## config.mk

```make
export PLATFORM = asap7
export DESIGN_NAME = guess_game_ctrl
export DESIGN_NICKNAME = d
export VERILOG_FILES = /design/src/rtl/game_pkg.sv /design/src/rtl/round_timer.sv /design/src/rtl/guess_game_ctrl.sv
export SDC_FILE = /design/constraint.sdc
export NUM_CORES = 1
export LEC_CHECK = 0
export ABC_AREA = 1
export BUFFER_PORTS_ARGS = -buffer_cell BUFx3_ASAP7_75t_R
export CAP_MARGIN = 25
export CORE_ASPECT_RATIO = 1.2
export CORE_MARGIN = 2
export CORE_UTILIZATION = 60
export CORNER = TC
export DETAILED_ROUTE_END_ITERATION = 16
export PLACE_DENSITY = 0.9
export SETUP_SLACK_MARGIN = 10.0
export SYNTH_ARGS = -nofsm -noshare
export SYNTH_HDL_FRONTEND = slang
export SYNTH_SLANG_ARGS = --single-unit
export TNS_END_PERCENT = 10
```

## constraint.sdc

```tcl
# times in ps, capacitances in fF
create_clock -name clk -period 940 [get_ports clk]
set_clock_uncertainty 15 [all_clocks]
set_input_delay 47 -clock clk [delete_from_list [all_inputs] [get_ports clk]]
set_output_delay 47 -clock clk [all_outputs]
set_load 1 [all_outputs]
```

## src/rtl/game_pkg.sv

```systemverilog
// Shared types and constants for the keypad guessing-game round controller.
package game_pkg;

   typedef enum logic [2:0] {
      ST_IDLE     = 3'd0,
      ST_LOAD     = 3'd1,
      ST_WAIT_KEY = 3'd2,
      ST_CHECK    = 3'd3,
      ST_DONE     = 3'd4
   } state_t;

   // Reserved nibble code for a blanked 7-segment digit.
   localparam logic [3:0] DIGIT_BLANK = 4'hF;

endpackage

```

## src/rtl/round_timer.sv

```systemverilog
// Per-guess timeout counter: clears on request, counts while enabled and
// flags expiry once it has reached TIMEOUT_CYCLES-1.
module round_timer #(
   parameter int TIMEOUT_CYCLES = 100_000_000
) (
   input  logic clk,
   input  logic reset,
   input  logic clear,
   input  logic enable,
   output logic expired
);

   localparam int CNT_W = $clog2(TIMEOUT_CYCLES);
   localparam logic [CNT_W-1:0] CNT_LAST = CNT_W'(TIMEOUT_CYCLES - 1);

   logic [CNT_W-1:0] cnt_q;
   logic [CNT_W-1:0] cnt_d;

   assign expired = (cnt_q == CNT_LAST);

   // Next count: clear wins, then count up, holding at the expiry value.
   always_comb begin
      cnt_d = cnt_q;
      if (clear) begin
         cnt_d = {CNT_W{1'b0}};
      end else if (enable && !expired) begin
         cnt_d = cnt_q + CNT_W'(1);
      end else begin
         cnt_d = cnt_q;
      end
   end

   // Counter register.
   always_ff @(posedge clk) begin
      if (reset) begin
         cnt_q <= {CNT_W{1'b0}};
      end else begin
         cnt_q <= cnt_d;
      end
   end

endmodule

```

## src/rtl/guess_game_ctrl.sv

```systemverilog
// Multi-round, multi-try guessing-game controller: latches LFSR targets,
// judges keypad guesses with a per-guess timeout and drives display/motor.
module guess_game_ctrl
   import game_pkg::*;
#(
   parameter int KEY_W          = 4,
   parameter int MAX_TRIES      = 3,
   parameter int ROUNDS         = 4,
   parameter int TIMEOUT_CYCLES = 100_000_000,
   parameter int SCORE_W        = 8
) (
   input  logic             clk,
   input  logic             reset,
   input  logic             restart,
   input  logic [KEY_W-1:0] random,
   input  logic [KEY_W-1:0] key_value,
   input  logic             key_valid,
   output logic             motor_en,
   output logic             hit,
   output logic             miss,
   output logic             game_over,
   output logic [3:0]       digit3,
   output logic [3:0]       digit2,
   output logic [3:0]       digit1,
   output logic [3:0]       digit0
);

   localparam int SUM_W = ((SCORE_W > 4) ? SCORE_W : 4) + 1;
   localparam logic [3:0]         TRIES_INIT = 4'(MAX_TRIES);
   localparam logic [3:0]         ROUND_LAST = 4'(ROUNDS);
   localparam logic [SUM_W-1:0]   SCORE_MAX  = SUM_W'({SCORE_W{1'b1}});

   state_t              state_q, state_d;
   logic [3:0]          round_q, round_d;
   logic [3:0]          tries_q, tries_d;
   logic [SCORE_W-1:0]  score_q, score_d;
   logic [KEY_W-1:0]    target_q, target_d;
   logic [KEY_W-1:0]    guess_q, guess_d;
   logic                timed_out_q, timed_out_d;
   logic                key_prev_q;
   logic                motor_en_q, motor_en_d;
   logic                hit_q, hit_d;
   logic                miss_q, miss_d;
   logic                game_over_q, game_over_d;
   logic [3:0]          digit3_q, digit2_q, digit1_q, digit0_q;
   logic [3:0]          digit3_d, digit2_d, digit1_d, digit0_d;

   logic                key_edge;
   logic                timer_clear;
   logic                timer_en;
   logic                timer_expired;
   logic                round_over;
   logic [SUM_W-1:0]    score_sum;
   logic [SCORE_W+7:0]  score_ext;

   round_timer #(
      .TIMEOUT_CYCLES (TIMEOUT_CYCLES)
   ) u_round_timer (
      .clk     (clk),
      .reset   (reset),
      .clear   (timer_clear),
      .enable  (timer_en),
      .expired (timer_expired)
   );

   assign key_edge  = key_valid & ~key_prev_q;
   assign score_sum = SUM_W'(score_q) + SUM_W'(tries_q);

   // Next-state and datapath decisions; result pulses and display are
   // computed from the next values so everything lands in the same cycle.
   always_comb begin
      state_d     = state_q;
      round_d     = round_q;
      tries_d     = tries_q;
      score_d     = score_q;
      target_d    = target_q;
      guess_d     = guess_q;
      timed_out_d = timed_out_q;
      motor_en_d  = 1'b0;
      hit_d       = 1'b0;
      miss_d      = 1'b0;
      timer_clear = 1'b1;
      timer_en    = 1'b0;
      round_over  = 1'b0;
      case (state_q)
         ST_IDLE, ST_DONE: begin
            if (restart) begin
               state_d    = ST_LOAD;
               round_d    = 4'd1;
               score_d    = {SCORE_W{1'b0}};
               tries_d    = TRIES_INIT;
               motor_en_d = 1'b1;
            end else begin
               state_d = state_q;
            end
         end
         ST_LOAD: begin
            target_d = random;
            state_d  = ST_WAIT_KEY;
         end
         ST_WAIT_KEY: begin
            timer_clear = 1'b0;
            timer_en    = 1'b1;
            // A real key edge takes priority over a simultaneous expiry.
            if (key_edge) begin
               guess_d     = key_value;
               timed_out_d = 1'b0;
               state_d     = ST_CHECK;
            end else if (timer_expired) begin
               timed_out_d = 1'b1;
               state_d     = ST_CHECK;
            end else begin
               state_d = ST_WAIT_KEY;
            end
         end
         ST_CHECK: begin
            if (!timed_out_q && (guess_q == target_q)) begin
               hit_d      = 1'b1;
               round_over = 1'b1;
               if (score_sum > SCORE_MAX) begin
                  score_d = {SCORE_W{1'b1}};
               end else begin
                  score_d = score_sum[SCORE_W-1:0];
               end
            end else begin
               miss_d     = 1'b1;
               tries_d    = (tries_q != 4'd0) ? (tries_q - 4'd1) : 4'd0;
               round_over = (tries_q <= 4'd1);
            end
            if (round_over) begin
               if (round_q >= ROUND_LAST) begin
                  state_d = ST_DONE;
               end else begin
                  state_d    = ST_LOAD;
                  round_d    = round_q + 4'd1;
                  tries_d    = TRIES_INIT;
                  motor_en_d = 1'b1;
               end
            end else begin
               state_d = ST_WAIT_KEY;
            end
         end
         default: begin
            state_d = ST_IDLE;
         end
      endcase
      game_over_d = (state_d == ST_DONE);
      digit3_d    = round_d;
      digit2_d    = tries_d;
      digit1_d    = score_ext[7:4];
      digit0_d    = score_ext[3:0];
   end

   assign score_ext = {8'h00, score_d};

   // State, datapath and output registers.
   always_ff @(posedge clk) begin
      if (reset) begin
         state_q     <= ST_IDLE;
         round_q     <= 4'd0;
         tries_q     <= 4'd0;
         score_q     <= {SCORE_W{1'b0}};
         target_q    <= {KEY_W{1'b0}};
         guess_q     <= {KEY_W{1'b0}};
         timed_out_q <= 1'b0;
         key_prev_q  <= 1'b0;
         motor_en_q  <= 1'b0;
         hit_q       <= 1'b0;
         miss_q      <= 1'b0;
         game_over_q <= 1'b0;
         digit3_q    <= 4'd0;
         digit2_q    <= 4'd0;
         digit1_q    <= 4'd0;
         digit0_q    <= 4'd0;
      end else begin
         state_q     <= state_d;
         round_q     <= round_d;
         tries_q     <= tries_d;
         score_q     <= score_d;
         target_q    <= target_d;
         guess_q     <= guess_d;
         timed_out_q <= timed_out_d;
         key_prev_q  <= key_valid;
         motor_en_q  <= motor_en_d;
         hit_q       <= hit_d;
         miss_q      <= miss_d;
         game_over_q <= game_over_d;
         digit3_q    <= digit3_d;
         digit2_q    <= digit2_d;
         digit1_q    <= digit1_d;
         digit0_q    <= digit0_d;
      end
   end

   assign motor_en  = motor_en_q;
   assign hit       = hit_q;
   assign miss      = miss_q;
   assign game_over = game_over_q;
   assign digit3    = digit3_q;
   assign digit2    = digit2_q;
   assign digit1    = digit1_q;
   assign digit0    = digit0_q;

endmodule
```

After elaboration in Yosys (flattened, before gate mapping)
Cells that the tools add are included.
{ "totals": {"regBits": 68, "input_bits": 12, "wordCells": 82} }
{ "op_classes": {"n_addsub": 4, "n_lt_le_gt_ge": 3, "n_eq_ne": 10, "n_mux": 31, "bitwise": 4, "reduce_logical": 15} }
{ "ops": {"columns": ["cell", "n"], "rows": [
  ["4-bit two-way mux", 8],
  ["27-bit by 1-bit adder with 27-bit output (second input constant)", 1],
  ["27-bit == test (second input constant)", 1],
  ["8-bit two-way mux", 3],
  ["4-bit case mux with 2 select lines", 2],
  ["8-bit case mux with 2 select lines", 1],
  ["1-bit two-way mux", 12],
  ["3-bit case mux with 4 select lines", 1],
  ["8-bit by 4-bit adder with 9-bit output", 1],
  ["9-bit by 8-bit > comparator with 1-bit output (second input constant)", 1],
  ["3-bit two-way mux", 3],
  ["3-bit by 2-bit == test with 1-bit output (second input constant)", 2],
  ["3-bit == test (second input constant)", 2],
  ["2-bit inequality test (second input constant)", 3],
  ["2-bit AND reduction", 3],
  ["2-bit OR reduction", 3],
  ["4-bit by 1-bit adder with 4-bit output (second input constant)", 1],
  ["4-bit == test", 1],
  ["4-bit by 3-bit greater-or-equal comparator with 1-bit output (second input constant)", 1],
  ["4-bit by 1-bit <= comparator with 1-bit output (second input constant)", 1],
  ["4-bit AND reduction", 1],
  ["2-bit nonzero test", 2],
  ["4-bit nonzero test", 1],
  ["4-bit by 1-bit subtractor with 4-bit output (second input constant)", 1],
  ["other kinds (7)", 11]
]} }

Longest topological paths before layout
Gate-level depths: netlist of the first run.
{ "depth": {"depth_word": 7, "ltp_mapped": 11} }

Hierarchy
A second synthesis of the first run with hierarchy kept.
{ "hier_totals": {"hier_cells": 493, "area_unflattened_um2": 59.224} }
{ "by_module_without_submodules": {"columns": ["module", "n_inst", "cells_each", "area_per_inst_um2"], "rows": [
  ["round_timer", 1, 273, 32.543],
  ["guess_game_ctrl", 1, 220, 26.681]
]} }

Worst setup path before layout of the first run
OpenSTA, ideal clock, no wires.
{ "synth_timing": {"path_kind": "register to register", "startpoint": "register digit2[1] (netlist name)", "endpoint": "register score_q[2]", "setup_ps": 20.5, "t_arrival_ps": 284.6, "required_time_ps": 904.5, "setup_slack_ps": 619.8, "path_stages_with_launch": 9, "n_path_buf": 0, "period_less_slack_ps": 320.2, "path_cell_list": "DFFHQNx1 > INVx1 > FAx1 > INVx1 > AND3x1 > OA21x2 > AND3x1 > NAND2x1 > NAND3x1"} }
{ "synth_rtl": {"columns": ["element", "line", "source"], "rows": [
  ["end signal, assigned", "guess_game_ctrl.sv:162", "score_q <= {SCORE_W{1'b0}};"],
  ["end signal, assigned", "guess_game_ctrl.sv:179", "score_q <= score_d;"],
  ["end, declared", "guess_game_ctrl.sv:36", "logic [SCORE_W-1:0] score_q, score_d;"]
]} }

Worst setup path after layout of the first run
{ "layout_timing": {"startpoint": "register u_round_timer.cnt_q[1]", "endpoint": "register u_round_timer.cnt_q[12]"} }
{ "layout_between": {"elab_chain_len": 3} }
{ "layout_rtl": {"columns": ["element", "line", "source"], "rows": [
  ["start, declared", "round_timer.sv:16", "logic [CNT_W-1:0] cnt_q;"],
  ["start signal, assigned", "round_timer.sv:36", "cnt_q <= {CNT_W{1'b0}};"],
  ["start signal, assigned", "round_timer.sv:38", "cnt_q <= cnt_d;"],
  ["branches (longest 3 deep; another with 27-bit by 1-bit adder with 27-bit output)", null, null]
]} }
Parallel ways; which one is timed is not known.
A chain may end at the register's enable or synchronous reset.

==> reports/qor_table.md, run 1 <==
| Item | Value | Unit |
| --- | --- | --- |
| Run status | complete, no violations | - |
| I/O pins | 32 | - |
| Worst setup slack after layout | 494.4 | ps |
| Hold crit path type | primary input to flop | - |
| Routed wl M4 | 51 | um |
| Number of synthesized register bits | 59 | - |
| Pin slew with the least headroom to its limit | 229.6 | ps |
| Most used cells in the layout excluding fill and tap cells | 66 x INVx1_ASAP7_75t_R, 59 x DFFHQNx1_ASAP7_75t_R, 56 x NAND2x1_ASAP7_75t_R | - |
| Share of cells above drive strength 1 | 0.2652 | - |
| Minimum setup slack after placement | 498.3 | ps |
| Category of the critical setup timing path | flop to flop | - |
| Final #Nets | 503 | - |
| Origin of the worst setup path | u_round_timer.cnt_q[1]$_SDFFE_PP0P_ | - |
| Number of nets in the synthesized netlist | 463 | - |
| HPWL after DPL | 722.6 | um |
| Unrepaired setup endpoints after global routing | no | - |
| Setup slack of the worst register-to-register path | 494 | ps |
| Count of synthesis-stage warnings from yosys | 1 | - |
| Floorplan die height | 14.32 | um |
| Vias/cell | 6.518 | - |
| Synthesized area per cell | 0.1183 | um2 |
| Data required time at the worst endpoint | 970 | ps |
| First-pass GRT wire length | 1577 | um |
| DRC viols | 0 | - |
| Clock period minus final worst setup slack | 445.6 | ps |
| Clk sink count | 59 | - |
| Total Routing Usage GR | 0.06382 | - |
| Number of global-route vias before repair | 3657 | - |
| Clock tree buffer depth | 2 | - |
| Cell at the root of the clock tree | BUFx2_ASAP7_75t_R | - |
| Smallest hold slack | 5.484 | ps |
| Reg-to-Reg Start | u_round_timer.cnt_q[1]$_SDFFE_PP0P_ | - |
| Placer congestion estimate | 0.5684 | - |
| Worst IR Drop VDD | 0.9175 | mV |
| Number of antenna cells inserted | 0 | - |
| Reported leakage power | 52.56 | nW |
| Number of distinct library cells after synthesis | 30 | - |
| Area Overhead vs Synth | 11.04 | % |
| Placed cells | 545 | - |
| Synthesized area | 53.22 | um2 |
| Cell type of the slowest stage on the worst timing path | OAI21x1_ASAP7_75t_R | - |
| Leading cell type in the layout, fill and taps excluded | INVx1_ASAP7_75t_R | - |
| Maximum number of pins on one net before global-route repair | 26 | - |
| Finished Layout Cells | 568 | - |
| Arrival time of data at the critical path endpoint | 475 | ps |
| Maximum fanout encountered on the critical timing path | 25 | - |
| Number of max-slew violations in the final report | 0 | - |
| Endpoint class of the critical path | flop | - |
| Area of the die | 180.3 | um2 |
| Area of the core | 85.23 | um2 |
| Later-pin clock latency in the skew report | 62 | ps |
| Sort of element at the start of the critical path | flop | - |
| Number of instances in the synthesized netlist | 450 | - |
| Initial Utilization | 0.6244 | - |
| Sequential-to-total area share from yosys stat | 0.3233 | - |
| M3 wire length | 507 | um |
| Port Buffer Count | 31 | - |
| Pre-Repair DR Iteration Count | 3 | - |
| Count of maximum capacitance violations | 0 | - |
| Peak Freq | 2244 | MHz |
| Setup tns final | 0 | ps |
| Tcrit/Tclk final | 0.4741 | - |
| TritonCTS clock tree | done | - |
| Detailed-route via count | 3702 | - |
| Number of failing setup endpoints in the final timing report | 0 | - |
| Cell row count | 37 | - |
| Highest routing layer actually used | M5 | - |
| Overall power of the completed layout | 149.8 | uW |
| Startpoint of the lowest-slack hold path | random[2] | - |
| Filler Cell Count | 414 | - |
| First DRT Iteration DRCs | 54 | - |
| Depth of the CTS H-tree | 3 | - |
| Routed wire length | 920 | um |
| Clock input transition at the sequential cells of the worst setup and hold paths | 30 | ps |
| Number of post-CTS setup repair buffers | 0 | - |
| Dominant cell type by count on the critical path | NOR2x2_ASAP7_75t_R | - |
| Sum of overflow across all layers after global routing | 0 | - |
| Wire length the detailed router placed on M2 | 336 | um |
| Hold Fails Final Rpt | 0 | - |
| Number of buffers created by CTS | 9 | - |
| Delay of the slowest cell on the worst path | 104 | ps |
| PD cells | 2534 | nW/um2 |
| Post-detailed-route count of antenna-violating nets | 0 | - |
| Floorplan die width | 12.60 | um |
| Cells along the critical path | NOR2x2 -> NAND2x1 -> NOR2x2 -> AND2x2 -> INVx2 -> OAI21x1 -> INVx3 -> OR2x2 -> AOI21x1 | - |
| Standard cell area after detailed placement | 57.20 | um2 |
| Layout Utilization | 0.6933 | - |
| Max-Slew Margin vs Limit | 0.2824 | - |
| Final design instance area without fill | 59.09 | um2 |
| Routed wirelength normalized by instance count | 1.620 | um |
[state kept, by name, indices dropped and copies added, names as in the netlist, 2 cells and up]
signal	count
u_round_timer.cnt_q	27
guess_q	4
score_q	8
digit3	4
state_q	2
digit2	4
target_q	4
[cell usage after synthesis, drive strengths merged]
cell type	n	area [um2]
AOI21	29	3.383
NOR2	56	5.132
FA	1	0.2041
AO21	24	2.100
NAND2	58	5.190
OA21	19	1.939
OR4	1	0.1021
AOI211	3	0.5249
OAI21	13	1.516
AND2	23	2.012
INV	70	3.135
AOI22	2	0.2916
XOR2	12	1.925
OR2	3	0.2624
NAND3	12	1.925
AND4	3	0.3062
OR3	11	0.9623
NOR3	4	0.6415
BUF	10	0.8894
AND3	27	2.362
DFFHQN	59	17.20
XNOR2	1	0.1604
OA211	9	1.050
[worst paths after layout]
| kind | endpoint | depth (start not counted) |
|---|---|---|
| max | u_round_timer.cnt_q[12]$_SDFFE_PP0P_ | 9 |
| min | target_q[2]$_SDFFE_PP0P_ | 3 |
| min reg2reg | u_round_timer.cnt_q[16]$_SDFFE_PP0P_ | 1 |
| max reg2reg | u_round_timer.cnt_q[12]$_SDFFE_PP0P_ | 9 |
[cell families after synthesis]
| kind of cell | count (synthesis) | share of synthesized area |
|---|---|---|
| DFF | 59 | 0.3233 |
| buffers and inverters | 80 | 0.07562 |
| adders and majority gates | 1 | 0.003836 |
| AOI/OAI and AO/OA | 99 | 0.2030 |
| and+or+nand+nor | 198 | 0.3551 |
| xor gates and xnor gates | 13 | 0.03918 |
[metal layers]
layer	track usage	vias up
M1	-	1525
M7	0	-
M5	0.02247	0
M6	0	0
M3	0.1426	148
M2	0.1289	2002
M4	0.01278	27
[power breakdown]
| group | total [mW] | leakage, nW | internal (mW) | switching, mW |
|---|---|---|---|---|
| logic | 0.0250 | 38.2 | 0.00909 | 0.0158 |
| registers | 0.0782 | 13.0 | 0.0765 | 0.00169 |
| clock network | 0.0466 | 1.41 | 0.0203 | 0.0263 |
[critical path: cells and delay by family, from the launching register on]
family                 cells  cell delay [ps]
and+or+nand+nor            5              137
buffers and inverters      2               88
AOI/OAI and AO/OA          2              115
DFF                        1               67
[final cells by class]
| type | instances | area, um2 | share of cell area |
|---|---|---|---|
| sequential | 59 | 17.20 | 0.2911 |
| inverter | 70 | 3.135 | 0.05305 |
| tap | 74 | 2.158 | 0.03652 |
| timing repair buffer | 39 | 3.295 | 0.05576 |
| multi-input combinational | 311 | 31.99 | 0.5413 |
| clock buffer | 14 | 1.239 | 0.02097 |
| clock inverter | 1 | 0.07290 | 0.001234 |
[repair_timing]
item	CTS	global route
hold buffers	7	1
endpoints found under the hold margin	12	1
resized for setup	0	0
No activity file was read; power rests on OpenSTA's default activity.
==> run 2: changes to the inputs <==
clock period = 440 ps   (was 940 ps; I/O delays follow)
==> reports/qor_table.md, run 2 (same netlist as run 1, synthesis figures left out) <==
| Item | Value | Unit |
| --- | --- | --- |
| Setup tns final | 0 | ps |
| Category of the critical setup timing path | flop to flop | - |
| Number of failing setup endpoints in the final timing report | 0 | - |
| Area of the die | 180.3 | um2 |
| Final #Nets | 522 | - |
| Number of buffers and inverters on the critical path | 2 | - |
| Placer congestion estimate | 0.5726 | - |
| Port Buffer Count | 31 | - |
| Cells along the critical path | INVx2 -> OR3x1 -> INVx2 -> AO21x1 -> NOR2x1 -> AO21x1 -> AOI21x1 -> OAI21x1 | - |
| Delay of the slowest cell on the worst path | 68 | ps |
| Routed wire length | 952 | um |
| Number of antenna cells inserted | 0 | - |
| Worst IR Drop VDD | 2.354 | mV |
| Tcrit/Tclk final | 0.8288 | - |
| Routed wirelength normalized by instance count | 1.622 | um |
| First-pass GRT wire length | 1584 | um |
| Layout Utilization | 0.7166 | - |
| Clock tree buffer depth | 2 | - |
| Unrepaired setup endpoints after global routing | no | - |
| Number of global-route vias before repair | 3558 | - |
| DRC viols | 0 | - |
| Cell type of the slowest stage on the worst timing path | AO21x1_ASAP7_75t_R | - |
| Filler Cell Count | 406 | - |
| Number of max-slew violations in the final report | 0 | - |
| Kind of cell with the highest combined delay on the critical path | compound AO/OA/AOI/OAI gates | - |
| TritonCTS clock tree | done | - |
| Clock period minus final worst setup slack | 364.7 | ps |
| Flip-flop count of the largest register after layout | 27 | - |
| Setup slack of the worst register-to-register path | 75 | ps |
| Reported leakage power | 55.23 | nW |
| Clock input transition at the sequential cells of the worst setup and hold paths | 32 | ps |
| Later-pin clock latency in the skew report | 64 | ps |
| First DRT Iteration DRCs | 125 | - |
| Run status | complete, no violations | - |
| Peak Freq | 2742 | MHz |
| Pre-Repair DR Iteration Count | 3 | - |
| Count of maximum capacitance violations | 0 | - |
| Endpoint class of the critical path | flop | - |
| Depth of the CTS H-tree | 3 | - |
| Total area of multi-input combinational cells | 31.99 | um2 |
| Max-Slew Margin vs Limit | 0.4581 | - |
| Vias/cell | 6.491 | - |
| Sort of element at the start of the critical path | flop | - |
| Register with the most flip-flops | u_round_timer.cnt_q | - |
| Arrival time of data at the critical path endpoint | 407 | ps |
| PD cells | 5869 | nW/um2 |
| Cell at the root of the clock tree | BUFx2_ASAP7_75t_R | - |
| Post-detailed-route count of antenna-violating nets | 0 | - |
| HPWL after DPL | 725.8 | um |
| Floorplan die width | 12.60 | um |
| Pin slew with the least headroom to its limit | 173.4 | ps |
| Area occupied by registers | 17.20 | um2 |
| Share of cells above drive strength 1 | 0.2924 | - |
| Leading cell type in the layout, fill and taps excluded | INVx1_ASAP7_75t_R | - |
| Floorplan die height | 14.32 | um |
| Area Overhead vs Synth | 14.77 | % |
| Hold crit path type | primary input to flop | - |
| Total of cells resized after clock tree synthesis | 0 | - |
| Maximum number of pins on one net before global-route repair | 19 | - |
| Initial Utilization | 0.6244 | - |
| Sum of overflow across all layers after global routing | 0 | - |
| I/O pins | 32 | - |
| Detailed-route via count | 3810 | - |
| Most used cells in the layout excluding fill and tap cells | 66 x INVx1_ASAP7_75t_R, 59 x DFFHQNx1_ASAP7_75t_R, 56 x NAND2x1_ASAP7_75t_R | - |
| Total Routing Usage GR | 0.06500 | - |
| Largest regs | u_round_timer.cnt_q (27), score_q (8) | - |
| Maximum fanout encountered on the critical timing path | 10 | - |
| Clk sink count | 59 | - |
| Hold Fails Final Rpt | 0 | - |
| Cell row count | 37 | - |
| Data required time at the worst endpoint | 482 | ps |
| Number of buffers created by CTS | 9 | - |
| Area of the core | 85.23 | um2 |
-- run 2: cell types whose count changed in the layout (fill, tap and decap cells not counted) --
cell,change
INVx3_ASAP7_75t_R,+1
BUFx4f_ASAP7_75t_R,-1
BUFx24_ASAP7_75t_R,+2
BUFx2_ASAP7_75t_R,+15
BUFx10_ASAP7_75t_R,-1
BUFx3_ASAP7_75t_R,+3
-- run 2: per-layer routing --
| layer | track usage | routed length (um) |
|---|---|---|
| M7 | 0 | 0 |
| M6 | 0 | 0 |
| M5 | 0.02335 | 29 |
| M4 | 0.01603 | 54 |
| M3 | 0.1408 | 513 |
| M2 | 0.1335 | 355 |
-- run 2: cell type report --
| type | count | area share |
|---|---|---|
| clock buffer | 13 | 0.02817 |
| clock inverter | 2 | 0.002387 |
| inverter | 70 | 0.05132 |
| multi-input combinational | 311 | 0.5238 |
| sequential | 59 | 0.2817 |
| tap | 74 | 0.03533 |
| timing repair buffer | 58 | 0.07735 |
-- run 2: through the flow --
step | power [mW] | instance area, um2 | setup WS, ps | instances | hold slack (ps)
2_1_floorplan | 0.2194 | 53.22 | 119.8 | 450 | 14.06
3_3_place_gp | 0.2266 | 57.46 | 90.15 | 548 | 31.05
3_5_place_dp | 0.2273 | 57.46 | 87.22 | 548 | 31.03
4_1_cts | 0.3588 | 60.86 | 79.20 | 584 | 0.09498
5_1_grt | 0.3679 | 61.08 | 64.16 | 587 | 0.5157
6_report | 0.3585 | 61.08 | 75.35 | 587 | 3.540
-- run 2: path summary, 6_finish.rpt --
check | start | end | cells past startpoint
setup / recovery | game_over$_SDFF_PP0_ | score_q[0]$_SDFFE_PP0P_ | 8
hold / removal | reset | score_q[4]$_SDFFE_PP0P_ | 5
setup reg to reg | game_over$_SDFF_PP0_ | score_q[0]$_SDFFE_PP0P_ | 8
hold reg to reg | score_q[7]$_SDFFE_PP0P_ | score_q[7]$_SDFFE_PP0P_ | 1
-- run 2: worst reg2reg max path, delay by kind of cell (launching register included) --
| family | cells | stage delay (ps) |
|---|---|---|
| AND/OR/NAND/NOR | 2 | 90 |
| AO/OA/AOI/OAI | 4 | 147 |
| buffers and inverters | 2 | 45 |
| flip-flops | 1 | 63 |
-- run 2: power breakdown --
part           internal, mW  switching (mW)
logic                0.0222          0.0351
registers             0.163         0.00362
clock network        0.0735          0.0605
total                 0.259          0.0993
-- run 2: timing repair --
item / in CTS / in global routing
endpoints found under the hold margin: 20 / 3
hold buffers: 21 / 3
setup buffers: 0 / 0
==> run 3: changes to the inputs <==
ABC_AREA = 0   (was 1)
CORE_UTILIZATION = 54   (was 60)
PLACE_DENSITY = 0.87   (was 0.9)
clock period = 330 ps   (was 440 ps; I/O delays follow)
==> reports/qor_table.md, run 3 <==
| Item | Value | Unit |
| --- | --- | --- |
| Count of maximum capacitance violations | 0 | - |
| Register with the most flip-flops | u_round_timer.cnt_q | - |
| Clock period minus final worst setup slack | 323.2 | ps |
| Number of nets in the synthesized netlist | 354 | - |
| Area of the die | 172.5 | um2 |
| Clock input transition at the sequential cells of the worst setup and hold paths | 32 | ps |
| HPWL after DPL | 628.5 | um |
| Floorplan die width | 12.33 | um |
| Number of buffers created by CTS | 9 | - |
| First DRT Iteration DRCs | 88 | - |
| Synthesized area | 44.92 | um2 |
| Data required time at the worst endpoint | 366 | ps |
| Clk sink count | 59 | - |
| Worst setup slack after layout | 6.845 | ps |
| Largest regs | u_round_timer.cnt_q (27), score_q (8) | - |
| Area of the core | 80.31 | um2 |
| Ys async rst share | 0 | - |
| Hold Fails Final Rpt | 0 | - |
| Most frequently used cell type in the post-synthesis netlist | DFFHQNx1_ASAP7_75t_R | - |
| Initial Utilization | 0.5594 | - |
| Cells along the critical path | OR5x1 -> OR5x1 -> OA211x2 -> AND5x1 -> XNOR2x1 -> AND2x2 | - |
| Later-pin clock latency in the skew report | 63 | ps |
| Reported leakage power | 55.49 | nW |
| Number of global-route vias before repair | 3311 | - |
| Hold crit path type | primary input to flop | - |
| Finished Layout Cells | 513 | - |
| Area contributors post-synth | DFFHQNx1_ASAP7_75t_R 38%, NAND2x1_ASAP7_75t_R 5.5%, INVx1_ASAP7_75t_R 5.3% | - |
| I/O pins | 32 | - |
| Sequential-to-total area share from yosys stat | 0.3830 | - |
| Vias/cell | 6.653 | - |
| Final design instance area without fill | 55.77 | um2 |
| Minimum setup slack after placement | 1.430 | ps |
| Number of instances in the synthesized netlist | 341 | - |
| Share of cells above drive strength 1 | 0.4286 | - |
| Total Routing Usage GR | 0.06520 | - |
| Number of max-slew violations in the final report | 0 | - |
| Tcrit/Tclk final | 0.9793 | - |
| Sum of overflow across all layers after global routing | 0 | - |
| Arrival time of data at the critical path endpoint | 359 | ps |
| Standard cell area after detailed placement | 51.00 | um2 |
| Commonest cells in the netlist | 59 x DFFHQNx1_ASAP7_75t_R, 54 x INVx1_ASAP7_75t_R, 28 x NAND2x1_ASAP7_75t_R, 19 x AND2x2_ASAP7_75t_R, 19 x AND3x1_ASAP7_75t_R | - |
| Number of failing setup endpoints in the final timing report | 0 | - |
| Endpoint class of the critical path | flop | - |
| Cell row count | 36 | - |
| Crit path depth | 6 | - |
| Kind of cell with the highest combined delay on the critical path | simple AND/OR/NAND/NOR gates | - |
| Peak Freq | 3094 | MHz |
| Run status | complete, no violations | - |
| Flip-flop count of the largest register after layout | 27 | - |
| First-pass GRT wire length | 1495 | um |
| Cell type of the slowest stage on the worst timing path | DFFHQNx1_ASAP7_75t_R | - |
| Placer congestion estimate | 0.5822 | - |
| TritonCTS clock tree | done | - |
| Layout Utilization | 0.6944 | - |
| RR Endpoint | u_round_timer.cnt_q[26]$_SDFFE_PP0P_ | - |
| Port Buffer Count | 31 | - |
| Top cell type by total area after synthesis | DFFHQNx1_ASAP7_75t_R | - |
| Detailed-route via count | 3413 | - |
| Maximum number of pins on one net before global-route repair | 20 | - |
| Origin of the worst setup path | u_round_timer.cnt_q[24]$_SDFFE_PP0P_ | - |
| Setup tns final | 0 | ps |
| Maximum fanout encountered on the critical timing path | 8 | - |
| Final #Nets | 449 | - |
| Synth top area share | 0.3830 | - |
| Count of synthesis-stage warnings from yosys | 1 | - |
| M3 wire length | 481 | um |
| Floorplan die height | 13.99 | um |
| Most used cells in the layout excluding fill and tap cells | 59 x DFFHQNx1_ASAP7_75t_R, 59 x BUFx3_ASAP7_75t_R, 54 x INVx1_ASAP7_75t_R | - |
| Routed wire length | 907 | um |
| Termination of the worst setup path | u_round_timer.cnt_q[26]$_SDFFE_PP0P_ | - |
| Area Overhead vs Synth | 24.15 | % |
| Number of buffers and inverters on the critical path | 0 | - |
| Max-Slew Margin vs Limit | 0.7076 | - |
| Pre-Repair DR Iteration Count | 3 | - |
| Category of the critical setup timing path | flop to flop | - |
| Synthesized area per cell | 0.1317 | um2 |
| Dominant cell type by count on the critical path | OR5x1_ASAP7_75t_R | - |
| Delay of the slowest cell on the worst path | 58 | ps |
| Wire length the detailed router placed on M2 | 326 | um |
| Unrepaired setup endpoints after global routing | yes | - |
| Number of distinct library cells after synthesis | 44 | - |
| PD cells | 8610 | nW/um2 |
| Routed wl M4 | 77 | um |
| Routed wirelength normalized by instance count | 1.768 | um |
| Clock tree buffer depth | 2 | - |
| Overall power of the completed layout | 480.2 | uW |
| Synth Flop Type | DFFHQNx1_ASAP7_75t_R | - |
| Pin slew with the least headroom to its limit | 93.58 | ps |
| Cell at the root of the clock tree | BUFx2_ASAP7_75t_R | - |
| Number of synthesized register bits | 59 | - |
| Setup slack of the worst register-to-register path | 7 | ps |
| Reg-to-Reg Start | u_round_timer.cnt_q[24]$_SDFFE_PP0P_ | - |
| Placed cells | 460 | - |
| Worst R2R Path Depth | 6 | - |
| DRC viols | 0 | - |
| Worst IR Drop VDD | 2.670 | mV |
| Post-detailed-route count of antenna-violating nets | 0 | - |
| Depth of the CTS H-tree | 3 | - |
| Sort of element at the start of the critical path | flop | - |
| Number of antenna cells inserted | 0 | - |
| Smallest hold slack | 7.085 | ps |
run 3: worst register-to-register path: stages, from the launching register on:
cell and delay, ps:
DFFHQNx1_ASAP7_75t_R 58, OR5x1_ASAP7_75t_R 53, OR5x1_ASAP7_75t_R 53, OA211x2_ASAP7_75t_R 54, AND5x1_ASAP7_75t_R 43, XNOR2x1_ASAP7_75t_R 14
AND2x2_ASAP7_75t_R 22
run 3: repair_timing:
action,4_1_cts,5_1_grt
endpoints found under the hold margin,20,5
hold buffers,29,5
gates resized for setup,0,2
pin swaps,1,1
endpoints found under the setup margin,10,11
cloned,1,0
setup buffers,1,1
run 3: where the power goes:
part           switching, mW  leakage, nW  internal, mW  total (mW)
Sequential           0.00506         13.0         0.218       0.224
Clock                 0.0804         2.53         0.105       0.185
Combinational         0.0362         40.0        0.0355      0.0717
Total                  0.122         55.5         0.359       0.480
run 3: worst min path at each step:
stage,from,end,slack (ps),cells after the start
6_report,restart,digit3[3]$_SDFFE_PP0P_,7,5
5_1_grt,restart,digit3[3]$_SDFFE_PP0P_,4,5
4_1_cts,random[3],target_q[3]$_SDFFE_PP0P_,0.05,4
3_5_place_dp,reset,digit2[0]$_SDFFE_PP0P_,23,2
3_3_place_gp,reset,digit2[0]$_SDFFE_PP0P_,23,2
2_1_floorplan,key_valid,key_prev_q$_SDFF_PP0_,8,1
run 3: layer usage:
layer	up-vias	share of wire	track usage
M1	1342	-	-
M2	1836	0.36	0.1329
M3	202	0.53	0.1437
M4	33	0.085	0.01746
M5	0	0.024	0.02043
M6	0	0	0
M7	-	0	0
run 3: cell type report:
cell class | count | area, um2
clock buffers | 15 | 1.895
inverters | 54 | 2.362
flip-flops and latches | 59 | 17.20
well taps | 72 | 2.100
multi-input cells | 219 | 24.49
clock inverters | 1 | 0.07290
fillers | 355 | 24.54
repair buffers | 93 | 7.640
run 3: kinds of logic after synthesis:
kind of cell,after synthesis,share of synthesized area
simple gates,138,0.3006
buf+inv,64,0.07498
flops,59,0.3830
compound gates,58,0.1600
xor+xnor,18,0.06816
fa+ha+maj,4,0.01331
